## src/rtl/snake_tail.sv

```systemverilog
// snake_tail: circular FIFO of head cells; once the target length is reached each step retires the oldest cell as an erase.
// Defining SNAKE_TAIL_PEEK_EN adds registered tail_valid/tail_x/tail_y outputs exposing the oldest stored cell.
module snake_tail #(
  parameter int unsigned DEPTH    = 256,
  parameter int unsigned INIT_LEN = 3,
  parameter int unsigned XW       = 6,
  parameter int unsigned YW       = 6
) (
  input  logic                   clk_pix,
  input  logic                   rst_pix,
  input  logic                   step,
  input  logic [XW-1:0]          head_x,
  input  logic [YW-1:0]          head_y,
  input  logic                   grow,
  input  logic                   clear,
  output logic                   erase_valid,
  output logic [XW-1:0]          erase_x,
  output logic [YW-1:0]          erase_y,
  output logic [$clog2(DEPTH):0] length,
  output logic                   full
`ifdef SNAKE_TAIL_PEEK_EN
  ,
  output logic                   tail_valid,
  output logic [XW-1:0]          tail_x,
  output logic [YW-1:0]          tail_y
`endif
);

  localparam int unsigned PW = $clog2(DEPTH);
  localparam int unsigned LW = PW + 1;
  localparam int unsigned CW = XW + YW;

  logic [CW-1:0] mem [DEPTH];
  logic [PW-1:0] wr_ptr;
  logic [PW-1:0] rd_ptr;
  logic [LW-1:0] len_tgt;
  logic          erase_q;

  logic          pop_c;
  logic [CW-1:0] cell_c;
  logic [PW-1:0] rd_nxt_c;
  logic [LW-1:0] length_nxt_c;

  // Pop decision uses len_tgt before any same-cycle grow.
  always_comb begin
    pop_c        = 1'b0;
    cell_c       = {head_x, head_y};
    rd_nxt_c     = rd_ptr;
    length_nxt_c = length;
    if (step) begin
      pop_c = (length >= len_tgt);
      if (pop_c) rd_nxt_c = rd_ptr + PW'(1);
      else       length_nxt_c = length + LW'(1);
    end
  end

  // Trail storage; contents are don't-care until written.
  always_ff @(posedge clk_pix) begin
    if (step && !clear && !rst_pix) mem[wr_ptr] <= cell_c;
  end

  always_ff @(posedge clk_pix) begin
    if (rst_pix) begin
      wr_ptr  <= '0;
      rd_ptr  <= '0;
      length  <= '0;
      full    <= 1'b0;
      len_tgt <= LW'(INIT_LEN);
      erase_q <= 1'b0;
      erase_x <= '0;
      erase_y <= '0;
    end else if (clear) begin
      wr_ptr  <= '0;
      rd_ptr  <= '0;
      length  <= '0;
      full    <= 1'b0;
      len_tgt <= LW'(INIT_LEN);
      erase_q <= 1'b0;
    end else begin
      erase_q <= pop_c;
      if (pop_c) {erase_x, erase_y} <= mem[rd_ptr];
      if (step) wr_ptr <= wr_ptr + PW'(1);
      rd_ptr <= rd_nxt_c;
      length <= length_nxt_c;
      full   <= (length_nxt_c == LW'(DEPTH));
      if (grow && (len_tgt != LW'(DEPTH))) len_tgt <= len_tgt + LW'(1);
    end
  end

  // A reset arriving while an erase is outstanding must cancel it immediately.
  assign erase_valid = erase_q && !rst_pix;

`ifdef SNAKE_TAIL_PEEK_EN
  // Oldest cell after this step: the fresh head when the FIFO was empty, else the entry at the new read pointer.
  always_ff @(posedge clk_pix) begin
    if (rst_pix || clear) begin
      tail_valid <= 1'b0;
      tail_x     <= '0;
      tail_y     <= '0;
    end else if (step) begin
      tail_valid <= 1'b1;
      {tail_x, tail_y} <= (rd_nxt_c == wr_ptr) ? cell_c : mem[rd_nxt_c];
    end
  end
`endif

endmodule

```

## config.mk

```make
export PLATFORM = asap7
export DESIGN_NAME = snake_tail
export DESIGN_NICKNAME = d
export VERILOG_FILES = /design/src/rtl/snake_tail.sv
export SDC_FILE = /design/constraint.sdc
export NUM_CORES = 2
export LEC_CHECK = 0
export BUFFER_PORTS_ARGS = -buffer_cell BUFx2_ASAP7_75t_R
export CORE_UTILIZATION = 37
export CORNER = WC
export CTS_CLUSTER_SIZE = 8
export DETAILED_ROUTE_END_ITERATION = 8
export GPL_TIMING_DRIVEN = 0
export SLEW_MARGIN = 30
export SYNTH_ARGS = -nofsm -noshare
export SYNTH_HDL_FRONTEND = slang
export SYNTH_SLANG_ARGS = --single-unit
export TNS_END_PERCENT = 50
```

## constraint.sdc

```tcl
# times in ps, capacitances in fF
create_clock -name clk_pix -period 1540 [get_ports clk_pix]
set_clock_uncertainty 10 [all_clocks]
set_input_delay 77 -clock clk_pix [delete_from_list [all_inputs] [get_ports clk_pix]]
set_output_delay 77 -clock clk_pix [all_outputs]
set_load 5 [all_outputs]
```

## asap7_excerpts/config.mk

```make
# From asap7/config.mk (excerpt)
# A value set with ?= is a default, which the design's own settings replace.
export DONT_USE_CELLS          = *x1p*_ASAP7* *xp*_ASAP7*
export DONT_USE_CELLS          += SDF* ICG*
export IO_PLACER_H             ?= M4
export IO_PLACER_V             ?= M5
export MIN_ROUTING_LAYER       ?= M2
export MIN_CLK_ROUTING_LAYER   ?= M4
export MAX_ROUTING_LAYER       ?= M7
```

## asap7_excerpts/tech.lef

```lef
# From asap7/lef/asap7_tech_1x_201209.lef (excerpt)
LAYER M2
  TYPE ROUTING ;
  DIRECTION HORIZONTAL ;
  WIDTH 0.018 ;
  PITCH 0.045 0.036 ;
END M2
LAYER M3
  TYPE ROUTING ;
  DIRECTION VERTICAL ;
  PITCH 0.036 ;
  WIDTH 0.018 ;
END M3
LAYER M4
  TYPE ROUTING ;
  DIRECTION HORIZONTAL ;
  PITCH 0.048 ;
  WIDTH 0.024 ;
END M4
LAYER M5
  TYPE ROUTING ;
  DIRECTION VERTICAL ;
  PITCH 0.048 ;
  WIDTH 0.024 ;
END M5
LAYER M6
  TYPE ROUTING ;
  DIRECTION HORIZONTAL ;
  PITCH 0.064 ;
  WIDTH 0.032 ;
END M6
LAYER M7
  TYPE ROUTING ;
  DIRECTION VERTICAL ;
  PITCH 0.064 ;
  WIDTH 0.032 ;
  TYPE ROUTING ;
  DIRECTION VERTICAL ;
END M7
# From asap7/lef/asap7sc7p5t_28_R_1x_220121a.lef (excerpt)
SITE asap7sc7p5t
  CLASS CORE ;
  SIZE 0.054 BY 0.270 ;
END asap7sc7p5t
```

## asap7_excerpts/setRC.tcl

```tcl
# From asap7/setRC.tcl (excerpt)
# kohm/um and fF/um, for estimates until the routed wires are extracted.
set_layer_rc -layer M2 -resistance 4.62311E-02 -capacitance 1.84542E-01
set_layer_rc -layer M3 -resistance 3.63251E-02 -capacitance 1.53955E-01
set_layer_rc -layer M4 -resistance 2.03083E-02 -capacitance 1.89434E-01
set_layer_rc -layer M5 -resistance 1.93005E-02 -capacitance 1.71593E-01
set_layer_rc -layer M6 -resistance 1.18619E-02 -capacitance 1.76146E-01
set_layer_rc -layer M7 -resistance 1.25311E-02 -capacitance 1.47030E-01
set_wire_rc -signal -resistance 3.23151E-02 -capacitance 1.73323E-01
set_wire_rc -clock -resistance 5.13971E-02 -capacitance 1.44549E-01
```

## asap7_excerpts/cells.lib

```liberty
/* Excerpt of the cell library that the flow read, with its values unchanged. It holds, for a
   selection of cell families, the type with the most instances after synthesis. Some cells of the
   worst setup path after layout are included. Delay tables are given for some arcs of that path,
   cut to the rows and columns near its slews and loads. Where several tables fit an arc's edges,
   the slowest sets its delay; tables that set no delay on this path are left out. Units and nominal
   conditions, the same in each file, are given once. Everything else is left out. */
/* asap7/lib/NLDM/asap7sc7p5t_AO_RVT_SS_nldm_211120.lib.gz */
library (asap7sc7p5t_AO_RVT_SS_nldm_211120) {
  delay_model : table_lookup;
  capacitive_load_unit (1,ff);
  leakage_power_unit : "1pW";
  time_unit : "1ps";
  voltage_unit : "1V";
  input_threshold_pct_fall : 50;
  input_threshold_pct_rise : 50;
  nom_temperature : 100;
  nom_voltage : 0.63;
  output_threshold_pct_fall : 50;
  output_threshold_pct_rise : 50;
  slew_lower_threshold_pct_fall : 10;
  slew_lower_threshold_pct_rise : 10;
  slew_upper_threshold_pct_fall : 90;
  slew_upper_threshold_pct_rise : 90;
  operating_conditions (PVT_0P63V_100C) {
    process : 1;
    temperature : 100;
    voltage : 0.63;
  }
  lu_table_template (delay_template_7x7_x1) {
    variable_1 : input_net_transition;
    variable_2 : total_output_net_capacitance;
  }
  cell (AO21x1_ASAP7_75t_R) {
    area : 0.08748;
    leakage_power () {
      value : 1595.57;
    }
    pin (Y) {
      direction : output;
      function : "(A1 * A2) + (B)";
    }
    pin (A1) {
      direction : input;
      capacitance : 0.514506;
    }
    pin (A2) {
      direction : input;
      capacitance : 0.528252;
    }
    pin (B) {
      direction : input;
      capacitance : 0.529141;
    }
  }
  cell (AO22x1_ASAP7_75t_R) {
    area : 0.13122;
    pin (Y) {
      direction : output;
      function : "(A1 * A2) + (B1 * B2)";
      timing () {
        related_pin : "B1";
        timing_sense : positive_unate;
        timing_type : combinational;
        when : "(!A1 * A2 * B2)";
        cell_fall (delay_template_7x7_x1) {
          index_1 ("10, 20, 40, 80");
          index_2 ("0.72, 1.44, 2.88, 5.76, 11.52");
          values ( \
            "38.6059, 43.6592, 52.1315, 67.0825, 95.4325", \
            "41.4585, 46.5315, 54.9973, 69.9591, 98.3097", \
            "47.8539, 52.953, 61.3617, 76.3129, 104.683", \
            "58.5757, 63.8016, 72.3839, 87.403, 115.818" \
          );
        }
      }
    }
    pin (A1) {
      direction : input;
      capacitance : 0.347415;
    }
    pin (A2) {
      direction : input;
      capacitance : 0.380679;
    }
    pin (B1) {
      direction : input;
      capacitance : 0.36981;
    }
    pin (B2) {
      direction : input;
      capacitance : 0.395381;
    }
  }
}
/* asap7/lib/NLDM/asap7sc7p5t_INVBUF_RVT_SS_nldm_220122.lib.gz */
library (asap7sc7p5t_INVBUF_RVT_SS_nldm_211120) {
  lu_table_template (delay_template_7x7_x1) {
    variable_1 : input_net_transition;
    variable_2 : total_output_net_capacitance;
  }
  cell (BUFx2_ASAP7_75t_R) {
    area : 0.0729;
    leakage_power () {
      value : 1885.9;
    }
    pin (Y) {
      direction : output;
      function : "A";
    }
    pin (A) {
      direction : input;
      capacitance : 0.5065;
    }
  }
  cell (BUFx6f_ASAP7_75t_R) {
    area : 0.1458;
    pin (Y) {
      direction : output;
      function : "A";
      timing () {
        related_pin : "A";
        timing_sense : positive_unate;
        timing_type : combinational;
        cell_rise (delay_template_7x7_x1) {
          index_1 ("40, 80, 160");
          index_2 ("11.52, 23.04");
          values ( \
            "43.1712, 55.8653", \
            "52.7456, 65.4894", \
            "66.3618, 79.146" \
          );
        }
      }
    }
    pin (A) {
      direction : input;
      capacitance : 1.11924;
    }
  }
  cell (INVx3_ASAP7_75t_R) {
    area : 0.0729;
    pin (Y) {
      direction : output;
      function : "!A";
      timing () {
        related_pin : "A";
        timing_sense : negative_unate;
        timing_type : combinational;
        cell_rise (delay_template_7x7_x1) {
          index_1 ("20, 40, 80");
          index_2 ("11.52, 23.04, 46.08");
          values ( \
            "35.0887, 59.7013, 108.839", \
            "42.6919, 67.225, 116.441", \
            "56.9898, 82.3563, 130.745" \
          );
        }
      }
    }
    pin (A) {
      direction : input;
      capacitance : 1.64217;
    }
  }
}
/* asap7/lib/NLDM/asap7sc7p5t_SEQ_RVT_SS_nldm_220123.lib */
library (asap7sc7p5t_SEQ_RVT_SS_nldm_220123) {
  cell (DFFHQNx1_ASAP7_75t_R) {
    area : 0.2916;
    leakage_power () {
      value : 3148.24;
    }
    pin (QN) {
      direction : output;
      function : "IQN";
    }
    pin (CLK) {
      direction : input;
      capacitance : 0.446638;
    }
    pin (D) {
      direction : input;
      capacitance : 0.524726;
    }
    ff (IQN,IQNN) {
      clocked_on : "CLK";
      next_state : "!D";
    }
  }
}
/* asap7/lib/NLDM/asap7sc7p5t_SIMPLE_RVT_SS_nldm_211120.lib.gz */
library (asap7sc7p5t_SIMPLE_RVT_SS_nldm_211120) {
  lu_table_template (delay_template_7x7_x1) {
    variable_1 : input_net_transition;
    variable_2 : total_output_net_capacitance;
  }
  cell (NAND2x1_ASAP7_75t_R) {
    area : 0.08748;
    leakage_power () {
      value : 1019.9;
    }
    pin (Y) {
      direction : output;
      function : "(!A) + (!B)";
    }
    pin (A) {
      direction : input;
      capacitance : 0.924899;
    }
    pin (B) {
      direction : input;
      capacitance : 0.924444;
    }
  }
  cell (NOR2x1_ASAP7_75t_R) {
    area : 0.08748;
    leakage_power () {
      value : 1352.53;
    }
    pin (Y) {
      direction : output;
      function : "(!A * !B)";
    }
    pin (A) {
      direction : input;
      capacitance : 0.940205;
    }
    pin (B) {
      direction : input;
      capacitance : 0.955654;
    }
  }
  cell (OR3x1_ASAP7_75t_R) {
    area : 0.08748;
    pin (Y) {
      direction : output;
      function : "(A) + (B) + (C)";
      timing () {
        related_pin : "A";
        timing_sense : positive_unate;
        timing_type : combinational;
        cell_fall (delay_template_7x7_x1) {
          index_1 ("20, 40");
          index_2 ("0.72, 1.44, 2.88");
          values ( \
            "43.2267, 48.7517, 57.772", \
            "48.7704, 54.2611, 63.2867" \
          );
        }
      }
    }
    pin (A) {
      direction : input;
      capacitance : 0.549179;
    }
    pin (B) {
      direction : input;
      capacitance : 0.510903;
    }
    pin (C) {
      direction : input;
      capacitance : 0.511424;
    }
  }
}
```

# Cells and area after synthesis, for the excerpt's cell types

Cells by type:

| library cell                  | number | area (µm²) |
|---|---|---|
| AO21x1                        | 3243   | 283.698 |
| DFFHQNx1                      | 3120   | 909.792 |
| NOR2x1                        | 3085   | 269.876 |
| NAND2x1                       | 1661   | 145.304 |
| BUFx2                         | 1585   | 115.546 |
| OR3x1                         | 204    | 17.846 |
| BUFx6f                        | 15     | 2.187 |
| AO22x1                        | 8      | 1.050 |
| INVx3                         | 2      | 0.146 |
| types not in the excerpt (38) | 3864   | 343.534 |
| total                         | 16787  | 2088.979 |

# Slew, load and delay along the final worst setup path

With extracted wires. A load is pins plus wire; the timer also models wire resistance, so a delay can differ from the table's value at that load.

Kind: register -> register
Clock arrival at the launching flip-flop: 194.4 ps

Arcs:

| library cell | pins      | edge in and out | wire delay to the input (ps) | input slew (ps) | load (fF) | cell delay (ps) |
|---|---|---|---|---|---|---|
| DFFHQNx1     | CLK -> QN | rise -> fall    | 0.0                          | 16.4            | 3.14      | 96.1 |
| INVx3        | A -> Y    | fall -> rise    | 0.2                          | 57.9            | 14.37     | 53.0 |
| BUFx2        | A -> Y    | rise -> rise    | 7.3                          | 85.3            | 26.26     | 123.1 |
| BUFx2        | A -> Y    | rise -> rise    | 10.0                         | 208.9           | 10.52     | 96.7 |
| BUFx6f       | A -> Y    | rise -> rise    | 0.3                          | 87.9            | 12.93     | 50.4 |
| BUFx2        | A -> Y    | rise -> rise    | 12.7                         | 57.3            | 11.92     | 72.6 |
| BUFx6f       | A -> Y    | rise -> rise    | 0.5                          | 97.6            | 11.70     | 53.3 |
| BUFx6f       | A -> Y    | rise -> rise    | 5.9                          | 42.4            | 14.96     | 42.1 |
| NAND2x1      | B -> Y    | rise -> fall    | 12.0                         | 58.6            | 0.66      | 19.4 |
| AO33x2       | A3 -> Y   | fall -> fall    | 0.1                          | 21.4            | 2.01      | 70.0 |
| OR3x1        | A -> Y    | fall -> fall    | 0.5                          | 30.7            | 0.59      | 45.2 |
| AO22x1       | B1 -> Y   | fall -> fall    | 0.0                          | 17.2            | 6.30      | 70.7 |
| OR3x1        | B -> Y    | fall -> fall    | 2.4                          | 78.4            | 4.53      | 80.5 |
| AO22x1       | B1 -> Y   | fall -> fall    | 1.7                          | 62.5            | 1.21      | 57.4 |
| OA31x2       | A3 -> Y   | fall -> fall    | 0.1                          | 23.3            | 0.57      | 37.7 |

Arrival: 1216.3 ps
Required time: 1712.2 ps
Setup slack: 495.9 ps

==> impl_results.md <==
- Worst Tran Pin Value: between 200 and 300 ps
- Library cells used by synthesis: 47
- Unrepaired setup endpoints after global routing: false
- Outcome: completed
- Number of instances resized during post-cts repair: 0
- Diodes inserted: 0
- Area grow syn2layout: 14.1%
- Total vias in the final route: 203,000
- Synth Area per Inst: 0.124 sq um
- Nets: 17,700
- Number of buffers and inverters on the critical path: 7
- Startpoint type of the worst setup path: flip-flop
- Setup TNS: 0 ps
- M3 routed WL: 50,600 um
- Worst slew slack as a fraction of its limit: 0.108
- Syn. warnings: 1
- IO buf count: 26
- First-pass GRT wire length: about 150,000 um
- Remaining number of nets flagged by the antenna check after routing: 0
- Number of setup violations in the final report: 0
- Total global routing overflow: 0
- Clock root buffer master: BUFx16f_ASAP7_75t_R
- Clock net sink count: 3,120
- Cell type group with the largest total delay on the critical path: buffers and inverters
- Number of global-route vias before repair: around 140k
- #FFs+latches synth: 3,120
- Clock transition at the registers of the reported paths: between 15 and 20 ps
- Clock tree from TritonCTS: done
- Worst Setup End Kind: flip-flop
- DR top layer: M7
- Critical Setup Path Class: flip-flop to flip-flop
- Weighted congestion at the end of routability-driven global placement: between 0.7 and 0.8
- Initial standard-cell utilization of the core: 0.372
- Drt first-iter violations: 7,058
- Final core occ: 0.425
- Most used flip-flop cell after synthesis: DFFHQNx1_ASAP7_75t_R
- Die Y: ~77 um
- Die Footprint: 5950 sq um
- Maximum capacitance violations: 0
- Via count normalized by instance count: 10.9
- Leakage power: 35,000 nW
- Die X-Extent: 77.1 um
- Number of filler instances in the final layout: between 20,000 and 30,000
- Wire length reported by the detailed router: 129,000 um
- VDD IR-drop max: 1490 uV
- # IOs: 40
- Share of flip-flops with an asynchronous set or reset: 0
- Maximum number of buffers from clock root to sink: 4
- Maximum number of pins on one net before global-route repair: 17
- Post-route M2 wirelength: between 30,000 and 40,000 um
- Post-synth net total: 16,800
- Number of detailed-route iterations in the first pass: 6
- Aggregate global-route resource usage: 0.245
- Depth of the CTS H-tree: 5
- Worst endpoint data arrival time: roughly 1200 ps
- Sequential fraction of the synthesis area: 0.436
- Timing startpoint of the critical path: rd_ptr[0]
- Final Slew Violations: 0
- Synthesized instance count: ~17,000
- Critical path required time: 1712 ps
- Standard-cell rows: 277
- Min-delay worst type: input port to flip-flop
- Final routed DRC violation total: 0
- Crit-path max FO: 10
- Detail Route M4 WL: 31,100 um
- Highest attainable clock frequency: about 960 MHz
- Fraction of layout cells with a size suffix above 1: 0.250
- DP HPWL: 92,100 um
- Chain of cells forming the critical path: INVx3, BUFx2, BUFx2, BUFx6f, BUFx2, BUFx6f, BUFx6f, NAND2x1, AO33x2, OR3x1, AO22x1, OR3x1, AO22x1, OA31x2
- Cell area after synthesis: 2090 sq um
- Cell type of the slowest stage on the worst timing path: BUFx2_ASAP7_75t_R
- Period utilisation layout: 0.678
- Startpoint of the most critical register-to-register path: rd_ptr[0]
- Slowest cell delay on critical path: 123 ps
- Worst min-delay path startpoint: head_x[3]
- Core Box Area: 5610 sq um
- Final Critical Period: 1044 ps
- Post-detailed-route wirelength per cell: ~6.9 um
- Insertion delay of the later-clocked pin in the worst-skew pair: roughly 200 ps
- Power density over the cells: 2150 nW/um^2
- Clock buffer count from CTS: between 400 and 500
- Hold violation total from the final report: 0
[worst min-delay path: stages]
cell and delay, ps:
BUFx2_ASAP7_75t_R 31, BUFx2_ASAP7_75t_R 33, BUFx2_ASAP7_75t_R 28, BUFx2_ASAP7_75t_R 44, AO21x1_ASAP7_75t_R 40
[cell usage after synthesis, drive strengths merged, types with 4 or more instances]
cell	count	area [sq um]
NOR3	4	0.642
AND4	28	2.86
AOI21	5	0.583
AO33	102	14.9
OA222	4	0.700
AO221	37	5.39
AO32	5	0.583
DFFHQN	3120	910
OR3	204	17.8
NOR2	3086	270
INV	1330	58.3
XNOR2	18	2.92
OAI21	28	3.27
OA21	53	5.41
AND2	163	14.4
OR2	24	2.10
AO21	3243	284
OAI22	18	2.62
OA33	69	10.1
NAND2	1664	146
OR5	90	10.5
OA22	18	2.62
AO22	8	1.05
OR4	112	11.4
OA211	1317	154
AND3	306	26.8
BUF	1718	129
[metrics by stage]
stage                     hold slack [ps]  setup WS, ps  instances  total power [mW]  instance area [sq um]
final                                27.0           496      18700              5.13                   2380
after global placement               93.6           536      17800              2.09                   2120
after CTS                           0.486           576      18600              5.07                   2370
after floorplan                      85.0           933      16800              2.05                   2090
after global routing                 14.1           551      18700              5.15                   2380
after detailed placement             93.4           590      18100              2.09                   2180
[cell type report]
cell class | count | area (sq um) | share of cell area
inverters | 1330 | 58.3 | 0.0245
clock inverters | 19 | 7.03 | 0.00295
repair buffers | 482 | 71.4 | 0.0300
flip-flops and latches | 3120 | 910 | 0.382
clock buffers | 433 | 186 | 0.0779
plain buffers | 1718 | 130 | 0.0547
well taps | 972 | 28.3 | 0.0119
multi-input cells | 10600 | 992 | 0.416
[sequential cells by signal (all words and copies together), names as in the netlist]
name / cells
length: 9
erase_q: 1
erase_x: 6
erase_y: 6
rd_ptr: 8
len_tgt: 9
mem: 3072
wr_ptr: 8
full: 1
[cell usage in the layout (no fill, tap or decap), types with 4 or more instances in the layout]
| cell type | n |
|---|---|
| AND3x1_ASAP7_75t_R | 306 |
| NOR3x1_ASAP7_75t_R | 4 |
| NOR2x1_ASAP7_75t_R | 3085 |
| OA211x2_ASAP7_75t_R | 1317 |
| AO21x1_ASAP7_75t_R | 3243 |
| AND2x2_ASAP7_75t_R | 160 |
| OAI21x1_ASAP7_75t_R | 28 |
| AO33x2_ASAP7_75t_R | 102 |
| INVx1_ASAP7_75t_R | 1327 |
| CKINVDCx12_ASAP7_75t_R | 5 |
| BUFx2_ASAP7_75t_R | 1570 |
| OR4x1_ASAP7_75t_R | 112 |
| BUFx4f_ASAP7_75t_R | 18 |
| OA33x2_ASAP7_75t_R | 69 |
| XNOR2x2_ASAP7_75t_R | 16 |
| OR2x2_ASAP7_75t_R | 24 |
| OR3x1_ASAP7_75t_R | 204 |
| BUFx16f_ASAP7_75t_R | 34 |
| OAI22x1_ASAP7_75t_R | 18 |
| AOI21x1_ASAP7_75t_R | 5 |
| AO22x1_ASAP7_75t_R | 8 |
| AO221x1_ASAP7_75t_R | 37 |
| BUFx24_ASAP7_75t_R | 400 |
| BUFx12f_ASAP7_75t_R | 10 |
| OA222x2_ASAP7_75t_R | 4 |
| AND4x1_ASAP7_75t_R | 28 |
| BUFx10_ASAP7_75t_R | 99 |
| BUFx12_ASAP7_75t_R | 30 |
| CKINVDCx16_ASAP7_75t_R | 5 |
| OA22x2_ASAP7_75t_R | 18 |
| BUFx3_ASAP7_75t_R | 235 |
| DFFHQNx1_ASAP7_75t_R | 3120 |
| AO32x1_ASAP7_75t_R | 5 |
| OA21x2_ASAP7_75t_R | 53 |
| INVx8_ASAP7_75t_R | 5 |
| CKINVDCx20_ASAP7_75t_R | 4 |
| NAND2x1_ASAP7_75t_R | 1661 |
| OR5x1_ASAP7_75t_R | 90 |
| BUFx6f_ASAP7_75t_R | 237 |
[what timing repair did]
item | 4_1_cts | 5_1_grt
setup buffers | 0 | 0
hold endpoints to repair | 717 | 20
hold buffers | 77 | 3
[metal layers]
layer,vias to the layer above,track usage
M3,28600,0.420
M7,-,0.00474
M5,1635,0.133
M4,7420,0.232
M2,108000,0.436
M6,129,0.0115
M1,57100,-
[where the power goes]
group | total (mW) | switching (mW) | internal (mW)
clock | 3.08 | 0.900 | 2.17
combinational | 0.135 | 0.0822 | 0.0327
sequential | 1.92 | 0.00462 | 1.91
[path summary, 6_finish.rpt]
path                 endpoint  slack (ps)  cells past startpoint
setup / recovery   erase_x[5]         496                     14
hold / removal    mem[207][9]          27                      5
setup reg to reg   erase_x[5]         496                     14
hold reg to reg   mem[229][5]          95                      2
[logic make-up (layout without fill, tap and decap cells)]
family / Yosys count / in the layout / share of synthesized area
AO/OA/AOI/OAI: 4915 / 4915 / 0.233
XOR/XNOR: 20 / 20 / 0.00155
adder cells (fa/ha/maj): 1 / 1 / 0.0000628
buffers and inverters: 3048 / 3982 / 0.0895
flip-flops: 3120 / 3120 / 0.436
AND/OR/NAND/NOR: 5683 / 5683 / 0.241
Note: power is estimated with default switching activity, not from simulation.
